[config.mk]
export PLATFORM = asap7
export DESIGN_NAME = elastic_stage_reg
export DESIGN_NICKNAME = d
export VERILOG_FILES = /design/src/rtl/elastic_stage_reg_pkg.sv /design/src/rtl/elastic_stage_reg_sat_counter.sv /design/src/rtl/elastic_stage_reg.sv
export SDC_FILE = /design/constraint.sdc
export NUM_CORES = 1
export LEC_CHECK = 0
export BUFFER_PORTS_ARGS = -buffer_cell BUFx4_ASAP7_75t_R
export CORE_MARGIN = 2.5
export CORE_UTILIZATION = 35
export CORNER = TC
export DETAILED_ROUTE_END_ITERATION = 6
export PLACE_DENSITY = 0.64
export SLEW_MARGIN = 0
export SYNTH_ARGS = -nofsm -noshare
export SYNTH_HDL_FRONTEND = slang
export SYNTH_SLANG_ARGS = --single-unit
[constraint.sdc]
# times in ps, capacitances in fF
create_clock -name clk -period 350 [get_ports clk]
set_input_delay 35 -clock clk [delete_from_list [all_inputs] [get_ports clk]]
set_output_delay 35 -clock clk [all_outputs]
set_load 0.5 [all_outputs]
[src/rtl/elastic_stage_reg_pkg.sv]
// Shared pipeline flow types: per-flow NOP payloads
// and the elastic stage register occupancy state.
package pipeline_flow_types;

  localparam logic [31:0] NOP_INSTR = 32'h0000_0013;
  localparam logic [31:0] NOP_EX_MEM_FLOW = 32'h0000_0013;

  typedef enum logic [1:0] {
    EMPTY = 2'd0,
    ONE   = 2'd1,
    TWO   = 2'd2
  } elastic_state_t;

endpackage

[src/rtl/elastic_stage_reg_sat_counter.sv]
// Saturating up-counter with synchronous clear;
// clear wins over increment.
module sat_counter #(
  parameter int CNT_W = 16
) (
  input  logic             clk,
  input  logic             reset,
  input  logic             inc,
  input  logic             clr,
  output logic [CNT_W-1:0] cnt
);

  always_ff @(posedge clk or posedge reset) begin
    if (reset) begin
      cnt <= '0;
    end else if (clr) begin
      cnt <= '0;
    end else if (inc && (cnt != '1)) begin
      cnt <= cnt + CNT_W'(1);
    end
  end

endmodule

[src/rtl/elastic_stage_reg.sv]
// Valid/ready elastic stage register with optional
// two-entry skid buffer, flush and stall counter.
module elastic_stage_reg
  import pipeline_flow_types::*;
#(
  parameter int               WIDTH     = 32,
  parameter logic [WIDTH-1:0] NOP_VALUE = '0,
  parameter int               SKID      = 1,
  parameter int               CNT_W     = 16
) (
  input  logic             clk,
  input  logic             reset,
  input  logic             flush,
  input  logic             in_valid,
  output logic             in_ready,
  input  logic [WIDTH-1:0] in_data,
  output logic             out_valid,
  input  logic             out_ready,
  output logic [WIDTH-1:0] out_data,
  output logic [CNT_W-1:0] stall_cnt,
  input  logic             stall_clr
);

  elastic_state_t   state_q, state_d;
  logic [WIDTH-1:0] main_q, main_d;
  logic [WIDTH-1:0] skid_q, skid_d;
  logic             accept;
  logic             emit;

  assign out_valid = (state_q != EMPTY);
  // The mux guarantees no stale payload leaks out.
  assign out_data  = out_valid ? main_q : NOP_VALUE;

  generate
    if (SKID != 0) begin : g_skid
      assign in_ready = (state_q != TWO);
    end else begin : g_pass
      assign in_ready = (state_q == EMPTY) || out_ready;
    end
  endgenerate

  assign accept = in_valid && in_ready;
  assign emit   = out_valid && out_ready;

  always_comb begin
    state_d = state_q;
    main_d  = main_q;
    skid_d  = skid_q;
    if (flush) begin
      state_d = EMPTY;
      main_d  = NOP_VALUE;
    end else begin
      unique case (state_q)
        EMPTY: begin
          if (accept) begin
            state_d = ONE;
            main_d  = in_data;
          end
        end
        ONE: begin
          if (accept && emit) begin
            main_d = in_data;
          end else if (accept) begin
            state_d = TWO;
            skid_d  = in_data;
          end else if (emit) begin
            state_d = EMPTY;
          end
        end
        TWO: begin
          if (emit) begin
            state_d = ONE;
            main_d  = skid_q;
          end
        end
        default: begin
          state_d = EMPTY;
        end
      endcase
    end
  end

  always_ff @(posedge clk or posedge reset) begin
    if (reset) begin
      state_q <= EMPTY;
      main_q  <= NOP_VALUE;
      skid_q  <= NOP_VALUE;
    end else begin
      state_q <= state_d;
      main_q  <= main_d;
      skid_q  <= skid_d;
    end
  end

  sat_counter #(
    .CNT_W(CNT_W)
  ) u_stall_cnt (
    .clk  (clk),
    .reset(reset),
    .inc  (out_valid && !out_ready),
    .clr  (stall_clr),
    .cnt  (stall_cnt)
  );

endmodule

* Yosys cells after proc, flatten, opt, wreduce, memory -nomap -nowiden *
Index checks and enable logic that the tools add are counted.

operators by class
  add/sub/neg operators = 1
  multipliers = 0
  div/mod/pow operators = 0
  $lt $le $gt $ge = 0
  equality and inequality tests = 9
  shift operators = 0
  muxes and demuxes = 15
  bitwise operators = 2
  reduce and logical (&&, ||, !) cells = 13

operators by type and width
  operator                                             count
  two-way mux 32 bit                                   5
  case mux 32 bit (3 select lines)                     1
  two-way mux 16 bit                                   2
  adder 16 x 1 -> 16 bit, second input constant        1
  inequality test 16 bit, second input constant        1
  two-way mux 2 bit                                    6
  inequality test 3 bit, second input constant         4
  AND reduction 4 bit                                  3
  case mux 2 bit (3 select lines)                      1
  logical AND 1 bit                                    5
  inequality test 4 bit, second input constant         1
  nonzero test 2 bit                                   2
  nonzero test 4 bit                                   1
  equality test 2 x 1 -> 1 bit, second input constant  1
  equality test 2 bit, second input constant           1
  logical NOT 2 bit                                    1
  inequality test 2 bit, second input constant         1
  NOT 1 bit                                            2
  logical NOT 1 bit                                    1

word-level totals
  bits in registers = 82
  bits in latches = 0
  bits in writable memories = 0
  ROM bits = 0
  bits of input ports = 38
  logic and storage cells = 44
  memories kept = 0

* Longest topological paths before layout *
Gate-level depths: netlist of the first run.

  word-level depth = 7
  gate-level depth with buffers = 7
  mapped depth without buffers = 5

* By module *
Synthesis of the first run repeated with hierarchy kept, for this count alone.

second synthesis, totals
  cells, all modules = 504
  area, all modules = 67.155 um^2

by module, submodules not included
  module             times used  cells an instance  area an instance (um^2)  sequential area each (um^2)
  elastic_stage_reg  1           411                54.398                   25.019
  sat_counter        1           93                 12.758                   6.065

* Least setup slack after synthesis of the first run *
No wires, ideal clock.

  kind = register to register
  start = register state_q[1]
  end = register main_q[16]
  library setup time = 27.6 ps
  arrival = 250.4 ps
  path slack = 72.0 ps
  stages on the path, launching flop included = 7
  buffers on the path = 1
  cell sequence = DFFASRHQNx1 -> INVx1 -> AO21x1 -> AOI221x1 -> BUFx3 -> OR4x1 -> OAI21x1

between the ends
  cells in the longest elaborated chain, start to end = 5

ends and longest elaborated chain
  element                                                             RTL line                                          RTL
  from (decl)                                                         elastic_stage_reg.sv:24                           elastic_state_t state_q, state_d;
  from (signal assigned)                                              elastic_stage_reg.sv:89                           state_q <= state_d;
  inequality test 2 bit / nonzero test 2 bit (equally long branches)  elastic_stage_reg.sv:36, elastic_stage_reg.sv:30
  logical AND 1 bit, on equally long branches                         elastic_stage_reg.sv:42, elastic_stage_reg.sv:43
  logical AND 1 bit                                                   elastic_stage_reg.sv:61                           if (accept && emit) begin
  inequality test 3 bit (no source line)                              --
  AND reduction 4 bit (no source line)                                --
  to (signal assigned)                                                elastic_stage_reg.sv:90                           main_q <= main_d;
  to (decl)                                                           elastic_stage_reg.sv:25                           logic [WIDTH-1:0] main_q, main_d;

Several ways; a longest one is shown, not always the timed one.
A chain may end at the register's enable or synchronous reset.

* Final worst setup path of the first run *
  start = register state_q[0]
  end = output in_ready

between the ends
  cells in the longest elaborated chain, start to end = 1

ends and longest elaborated chain
  element                RTL line                 RTL
  inequality test 2 bit  elastic_stage_reg.sv:36  assign in_ready = (state_q != TWO);
  to (decl)              elastic_stage_reg.sv:15  output logic in_ready,

Every way passes these cells.

==> impl_metrics.env, run 1 <==
export IMPL_outcome="complete, no violations"
export IMPL_start_kind="register"
export IMPL_drv_cap=0
export IMPL_path_clk_slew_ps=25
export IMPL_drt_iter0_markers=70
export IMPL_r2r_end="skid_q[8]"
export IMPL_p_sw_frac=0.317
export IMPL_arrival_ps=302
export IMPL_core_rowCount=49
export IMPL_layout_nets=670
export IMPL_fin_crit_ps=337
export IMPL_finalInstanceArea_sq_um=82.8
export IMPL_numClockSinks=82
export IMPL_numPortBuffers=87
export IMPL_cts_buffer_depth=2
export IMPL_root_buffer="BUFx4"
export IMPL_hold_class="in2reg"
export IMPL_syn_cell_area_sq_um=64.2
export IMPL_crit_type="reg2out"
export IMPL_overflow=0
export IMPL_whs_path_depth=3
export IMPL_cts_buffers_inserted=9
export IMPL_drc=0
export IMPL_die_y_um=18.5
export IMPL_post_drt_wl_per_cell_um=2.11
export IMPL_yosysWarnings=1
export IMPL_hold_viol_final=0
export IMPL_synth_avg_cell_area_sq_um=0.147
export IMPL_holdWs_ps=6.53
export IMPL_total_power_uw=636
export IMPL_fin_util=0.464
export IMPL_ys_seq_elements=82
export IMPL_num_antenna_cells=0
export IMPL_power_frac_seq=0.467
export IMPL_max_freq_ghz=2.97
export IMPL_num_vias=4849
export IMPL_syn_inst=435
export IMPL_reg2reg_slack_ps=56
export IMPL_endpoint_kind="output port"
export IMPL_dp_hpwl_mm=1.10
export IMPL_drv_slew=0
export IMPL_fin_setup_tns_ps=0
export IMPL_crit_required_ps=315
export IMPL_crit_reg2reg_launch="state_q[0]"
export IMPL_power_internal_uw=434
export IMPL_gp_congestion=0.557
export IMPL_post_route_period_util=0.962
export IMPL_cts_tree="built"
export IMPL_rsz0062_at_grt="no"
export IMPL_power_per_cell_area_nw_per_um2=7680
export IMPL_post_drt_via_cell_ratio=6.60
export IMPL_grt_start_max_net_pins=59
export IMPL_synthArstFlopShare=1.00
export IMPL_crit_path_start="state_q[0]"
export IMPL_crit_path_max_fanout=39
export IMPL_r2r_cells=7
export IMPL_grt_total_usage=0.0547
export IMPL_setup_viol=0
export IMPL_worstMarginPinSlew_ps=124
export IMPL_ys_types=32
export IMPL_synthToLayoutAreaGrowth_pct=29.1
export IMPL_maxSlewHeadroom=0.613
export IMPL_drtAntennaViolNets=0
export IMPL_crit_end="in_ready"
export IMPL_grt_pass1_wl_mm=2.41
export IMPL_finClkSkew_ps=4.30
export IMPL_drive_gt1_frac=0.334
export IMPL_dr_pass1_iters=4
export IMPL_clk_latency_ps=65
export IMPL_irDropWorstVdd_mv=2.16
export IMPL_pwr_share_clk=0.285
export IMPL_p_comb_frac=0.248
export IMPL_coreArea_sq_um=179
export IMPL_cp_slowest_cell="DFFASRHQNx1"
export IMPL_dpl_cell_area_sq_um=78.3
export IMPL_ys_seq_area_frac=0.485
export IMPL_io_pins=88
export IMPL_path_cells="BUFx6f > AND2x2 > BUFx3 > INVx1 > BUFx4"
export IMPL_p_leak_nw=61.9
export IMPL_htreeDepth=3
export IMPL_wirelength_mm=1.55
export IMPL_power_switching_uw=202
export IMPL_grt_pass1_vias=4440
export IMPL_layout_commonest_cell="BUFx4"
export IMPL_initial_utilization=0.359
export IMPL_die_width_um=18.5
export IMPL_most_common_layout_cells="BUFx4 (96), DFFASRHQNx1 (82), TIEHIx1 (82)"
export IMPL_synthFlopType="DFFASRHQNx1"
export IMPL_die_area_sq_um=344
export IMPL_cpPeakStageDelay_ps=69
-- metal layers --
metal | wire length [um] | global-route usage | part of all wire | vias up
M7 | 0 | 0 | 0 | -
M6 | 0 | 0 | 0 | 0
M5 | 77 | 0.0236 | 0.050 | 0
M4 | 155 | 0.0224 | 0.10 | 59
M3 | 703 | 0.0995 | 0.45 | 283
M2 | 612 | 0.123 | 0.40 | 2727
M1 | - | - | - | 1780
-- worst min path at each step --
| stage | from | end | slack, ps |
|---|---|---|---|
| 3_3_place_gp | stall_clr | u_stall_cnt.cnt[7] | 56 |
| 4_1_cts | out_ready | state_q[1] | 4 |
| 3_5_place_dp | stall_clr | u_stall_cnt.cnt[7] | 58 |
| 6_report | out_ready | state_q[1] | 7 |
| 5_1_grt | out_ready | state_q[1] | 3 |
| 2_1_floorplan | stall_clr | u_stall_cnt.cnt[7] | 30 |
-- synth_stat cells, types with 2 or more instances --
| master | count | area, sq um |
|---|---|---|
| OA21x2 | 33 | 3.37 |
| AND2x2 | 8 | 0.700 |
| OR5x1 | 2 | 0.233 |
| XNOR2x1 | 5 | 0.875 |
| OR4x1 | 36 | 3.67 |
| INVx1 | 24 | 1.05 |
| AOI211x1 | 2 | 0.350 |
| OR4x2 | 4 | 0.467 |
| NOR2x1 | 67 | 5.86 |
| DFFASRHQNx1 | 82 | 31.1 |
| AO21x1 | 6 | 0.525 |
| NOR3x1 | 2 | 0.321 |
| NAND2x1 | 35 | 3.06 |
| OR2x2 | 3 | 0.262 |
| AND3x1 | 37 | 3.24 |
| OR3x1 | 6 | 0.525 |
| AND2x4 | 2 | 0.292 |
| BUFx3 | 6 | 0.525 |
| BUFx2 | 26 | 1.90 |
| OAI21x1 | 37 | 4.32 |
-- cells by family after synthesis --
kind of cell           share of synthesized area
buffers and inverters                     0.0564
flip-flops                                 0.485
AO/OA/AOI/OAI                              0.146
other                                   0.000682
XOR/XNOR                                  0.0161
AND/OR/NAND/NOR                            0.296
-- timing repair --
| action | 4_1_cts | 5_1_grt |
|---|---|---|
| setup buffers | 0 | 1 |
| endpoints found under the setup margin | 1 | 11 |
| hold endpoints to repair | 41 | 0 |
| hold buffers | 36 | 0 |
| pin swaps | 0 | 0 |
| resized for setup | 1 | 1 |
-- power by group through the flow --
stage,combinational (mW),sequential [mW],clock [mW]
floorplan,0.115,0.300,0
global placement,0.149,0.303,0
detailed placement,0.151,0.304,0
CTS,0.159,0.297,0.185
global route,0.167,0.299,0.192
finish,0.158,0.297,0.181
-- worst max-delay path, delay by kind of cell, from the launching register on --
family	cells	cell delay [ps]
buf+inv	4	130
flops	1	69
simple gates	1	33
-- final cells by class --
cell class                 count  area, sq um
tie                           82         3.59
clock buffer                  13         1.55
inverter                      24         1.08
fill                         897         95.8
tap                           98         2.86
sequential                    82         31.1
timing repair buffer         138         13.0
clock inverter                 3        0.248
multi-input combinational    295         29.4
-- state kept, by name (all words and copies together) (netlist names) --
name,flops
main_q,32
skid_q,32
u_stall_cnt.cnt,16
state_q,2
-- through the flow --
step | setup WS [ps] | instances
4_1_cts | 7.25 | 734
2_1_floorplan | 72.0 | 516
3_3_place_gp | 46.9 | 682
3_5_place_dp | 39.5 | 682
5_1_grt | 0.00647 | 735
6_report | 13.2 | 735
Note: power is estimated with default switching activity, not from simulation.
==> run 2: changes to the inputs <==
==> constraint.sdc (replaced) <==
# times in ps, capacitances in fF
create_clock -name clk -period 350 [get_ports clk]
set_input_delay 35 -clock clk [delete_from_list [all_inputs] [get_ports clk]]
set_output_delay 35 -clock clk [all_outputs]
set_load 2 [all_outputs]
==> run 2 against run 1 <==
Effect of this change: cell area about the same; via count is the same; wire length stayed put; critical path depth unchanged; critical path type unchanged.
==> impl_metrics.env, run 2 (synthesized netlist as in run 1, its figures left out) <==
export IMPL_die_width_um=18.5
export IMPL_path_buf_inv=4
export IMPL_pwr_share_clk=0.283
export IMPL_endpoint_kind="output port"
export IMPL_dp_cells=682
export IMPL_power_frac_seq=0.464
export IMPL_setup_viol=0
export IMPL_holdWs_ps=6.53
export IMPL_reg2reg_slack_ps=58
export IMPL_p_comb_frac=0.253
export IMPL_clk_latency_ps=65
export IMPL_layout_commonest_cell="BUFx4"
export IMPL_cpPeakStageDelay_ps=69
export IMPL_io_pins=88
export IMPL_crit_type="reg2out"
export IMPL_grt_total_usage=0.0547
export IMPL_grt_start_max_net_pins=59
export IMPL_path_clk_slew_ps=25
export IMPL_layout_nets=670
export IMPL_numPortBuffers=87
export IMPL_power_switching_uw=206
export IMPL_gp_congestion=0.557
export IMPL_rsz0062_at_grt="no"
export IMPL_grt_pass1_wl_mm=2.41
export IMPL_fin_util=0.464
export IMPL_p_leak_nw=62.1
export IMPL_dr_pass1_iters=4
export IMPL_wirelength_mm=1.55
export IMPL_coreArea_sq_um=179
export IMPL_initial_utilization=0.359
export IMPL_irDropWorstVdd_mv=2.16
export IMPL_crit_path_max_fanout=39
export IMPL_power_per_cell_area_nw_per_um2=7720
export IMPL_use_m4=0.0224
export IMPL_htreeDepth=3
export IMPL_total_power_uw=640
export IMPL_num_vias=4849
export IMPL_num_antenna_cells=0
export IMPL_drv_cap=0
export IMPL_p_sw_frac=0.321
export IMPL_n_fill_cell=897
export IMPL_multiInputGateArea_sq_um=29.4
export IMPL_largest_registers="main_q (32), skid_q (32), u_stall_cnt.cnt (16)"
export IMPL_post_drt_wl_per_cell_um=2.11
export IMPL_use_m2=0.123
export IMPL_cts_buffers_inserted=9
export IMPL_fin_crit_ps=336
export IMPL_core_rowCount=49
export IMPL_cts_tree="built"
export IMPL_worst_slack_ps=13.9
export IMPL_finClkSkew_ps=4.30
export IMPL_max_freq_ghz=2.98
export IMPL_place_ws_ps=39.5
export IMPL_start_kind="register"
export IMPL_grt_pass1_vias=4440
export IMPL_drtAntennaViolNets=0
export IMPL_post_drt_via_cell_ratio=6.60
export IMPL_fin_setup_tns_ps=0
export IMPL_power_internal_uw=435
export IMPL_cp_slowest_cell="DFFASRHQNx1"
export IMPL_drv_slew=0
export IMPL_most_common_layout_cells="BUFx4 (96), DFFASRHQNx1 (82), TIEHIx1 (82)"
export IMPL_hold_class="in2reg"
export IMPL_outcome="complete, no violations"
export IMPL_maxSlewHeadroom=0.613
export IMPL_crit_required_ps=315
export IMPL_grtUsagem3=0.0995
export IMPL_path_cells="BUFx10 > AND2x2 > BUFx3 > INVx1 > BUFx4"
export IMPL_arrival_ps=301
export IMPL_drc=0
export IMPL_numClockSinks=82
export IMPL_root_buffer="BUFx4"
export IMPL_dpl_cell_area_sq_um=78.3
export IMPL_overflow=0
export IMPL_die_area_sq_um=344
export IMPL_hold_viol_final=0
export IMPL_fin_cells=735
export IMPL_critical_path_top_delay_family="buffers and inverters"
export IMPL_drt_iter0_markers=70
export IMPL_synthToLayoutAreaGrowth_pct=29.2
export IMPL_die_y_um=18.5
export IMPL_top_usage_layer="M2"
export IMPL_drive_gt1_frac=0.334
export IMPL_finalInstanceArea_sq_um=82.9
export IMPL_dp_hpwl_mm=1.10
export IMPL_post_route_period_util=0.960
export IMPL_cts_buffer_depth=2
export IMPL_regArea_sq_um=31.1
export IMPL_worstMarginPinSlew_ps=124
==> run 2: cell count changes in the layout (fill, tap and decap cells not counted) <==
cell    previous run  this run
BUFx10             1         2
BUFx6f             3         2
==> run 2: per-layer routing <==
metal | part of all wire | routed length (um) | up-vias
M1 | - | - | 1780
M2 | 0.40 | 612 | 2727
M3 | 0.45 | 703 | 283
M4 | 0.10 | 155 | 59
M5 | 0.050 | 77 | 0
M6 | 0 | 0 | 0
M7 | 0 | 0 | -
==> run 2: layout make-up <==
| class | count | area share |
|---|---|---|
| multi-input cells | 295 | 0.355 |
| flip-flops and latches | 82 | 0.375 |
| tie cells | 82 | 0.0433 |
| repair buffers | 138 | 0.158 |
| well taps | 98 | 0.0345 |
| clock inverters | 3 | 0.00299 |
| inverters | 24 | 0.0130 |
| clock buffers | 13 | 0.0186 |
==> run 2: path summary, 6_finish.rpt <==
path,to,depth (start not counted),from
max,in_ready,5,state_q[0]
min,state_q[1],3,out_ready
max reg2reg,skid_q[8],7,state_q[0]
min reg2reg,main_q[4],1,main_q[4]
max in group asynchronous,skid_q[12],4,reset
min in group asynchronous,u_stall_cnt.cnt[13],3,reset
==> run 2: power by group through the flow <==
stage	logic, mW	registers (mW)	clock network [mW]
finish	0.162	0.297	0.181
global route	0.172	0.299	0.192
CTS	0.163	0.297	0.185
detailed placement	0.155	0.304	0
global placement	0.153	0.303	0
floorplan	0.119	0.300	0
==> run 2: worst reg2reg max path: stages, from the launching register on <==
cell         delay, ps
DFFASRHQNx1         69
BUFx10              41
INVx1               20
NAND2x1             13
OR3x1               36
BUFx3               46
NAND2x1             26
OA21x2              24
==> run 2: timing repair <==
action | CTS | global route
endpoints found under the setup margin | 1 | 14
pin swaps | 0 | 0
cloned | 0 | 0
setup buffers | 0 | 1
endpoints found under the hold margin | 41 | 0
hold buffers | 36 | 0
gates resized for setup | 1 | 3
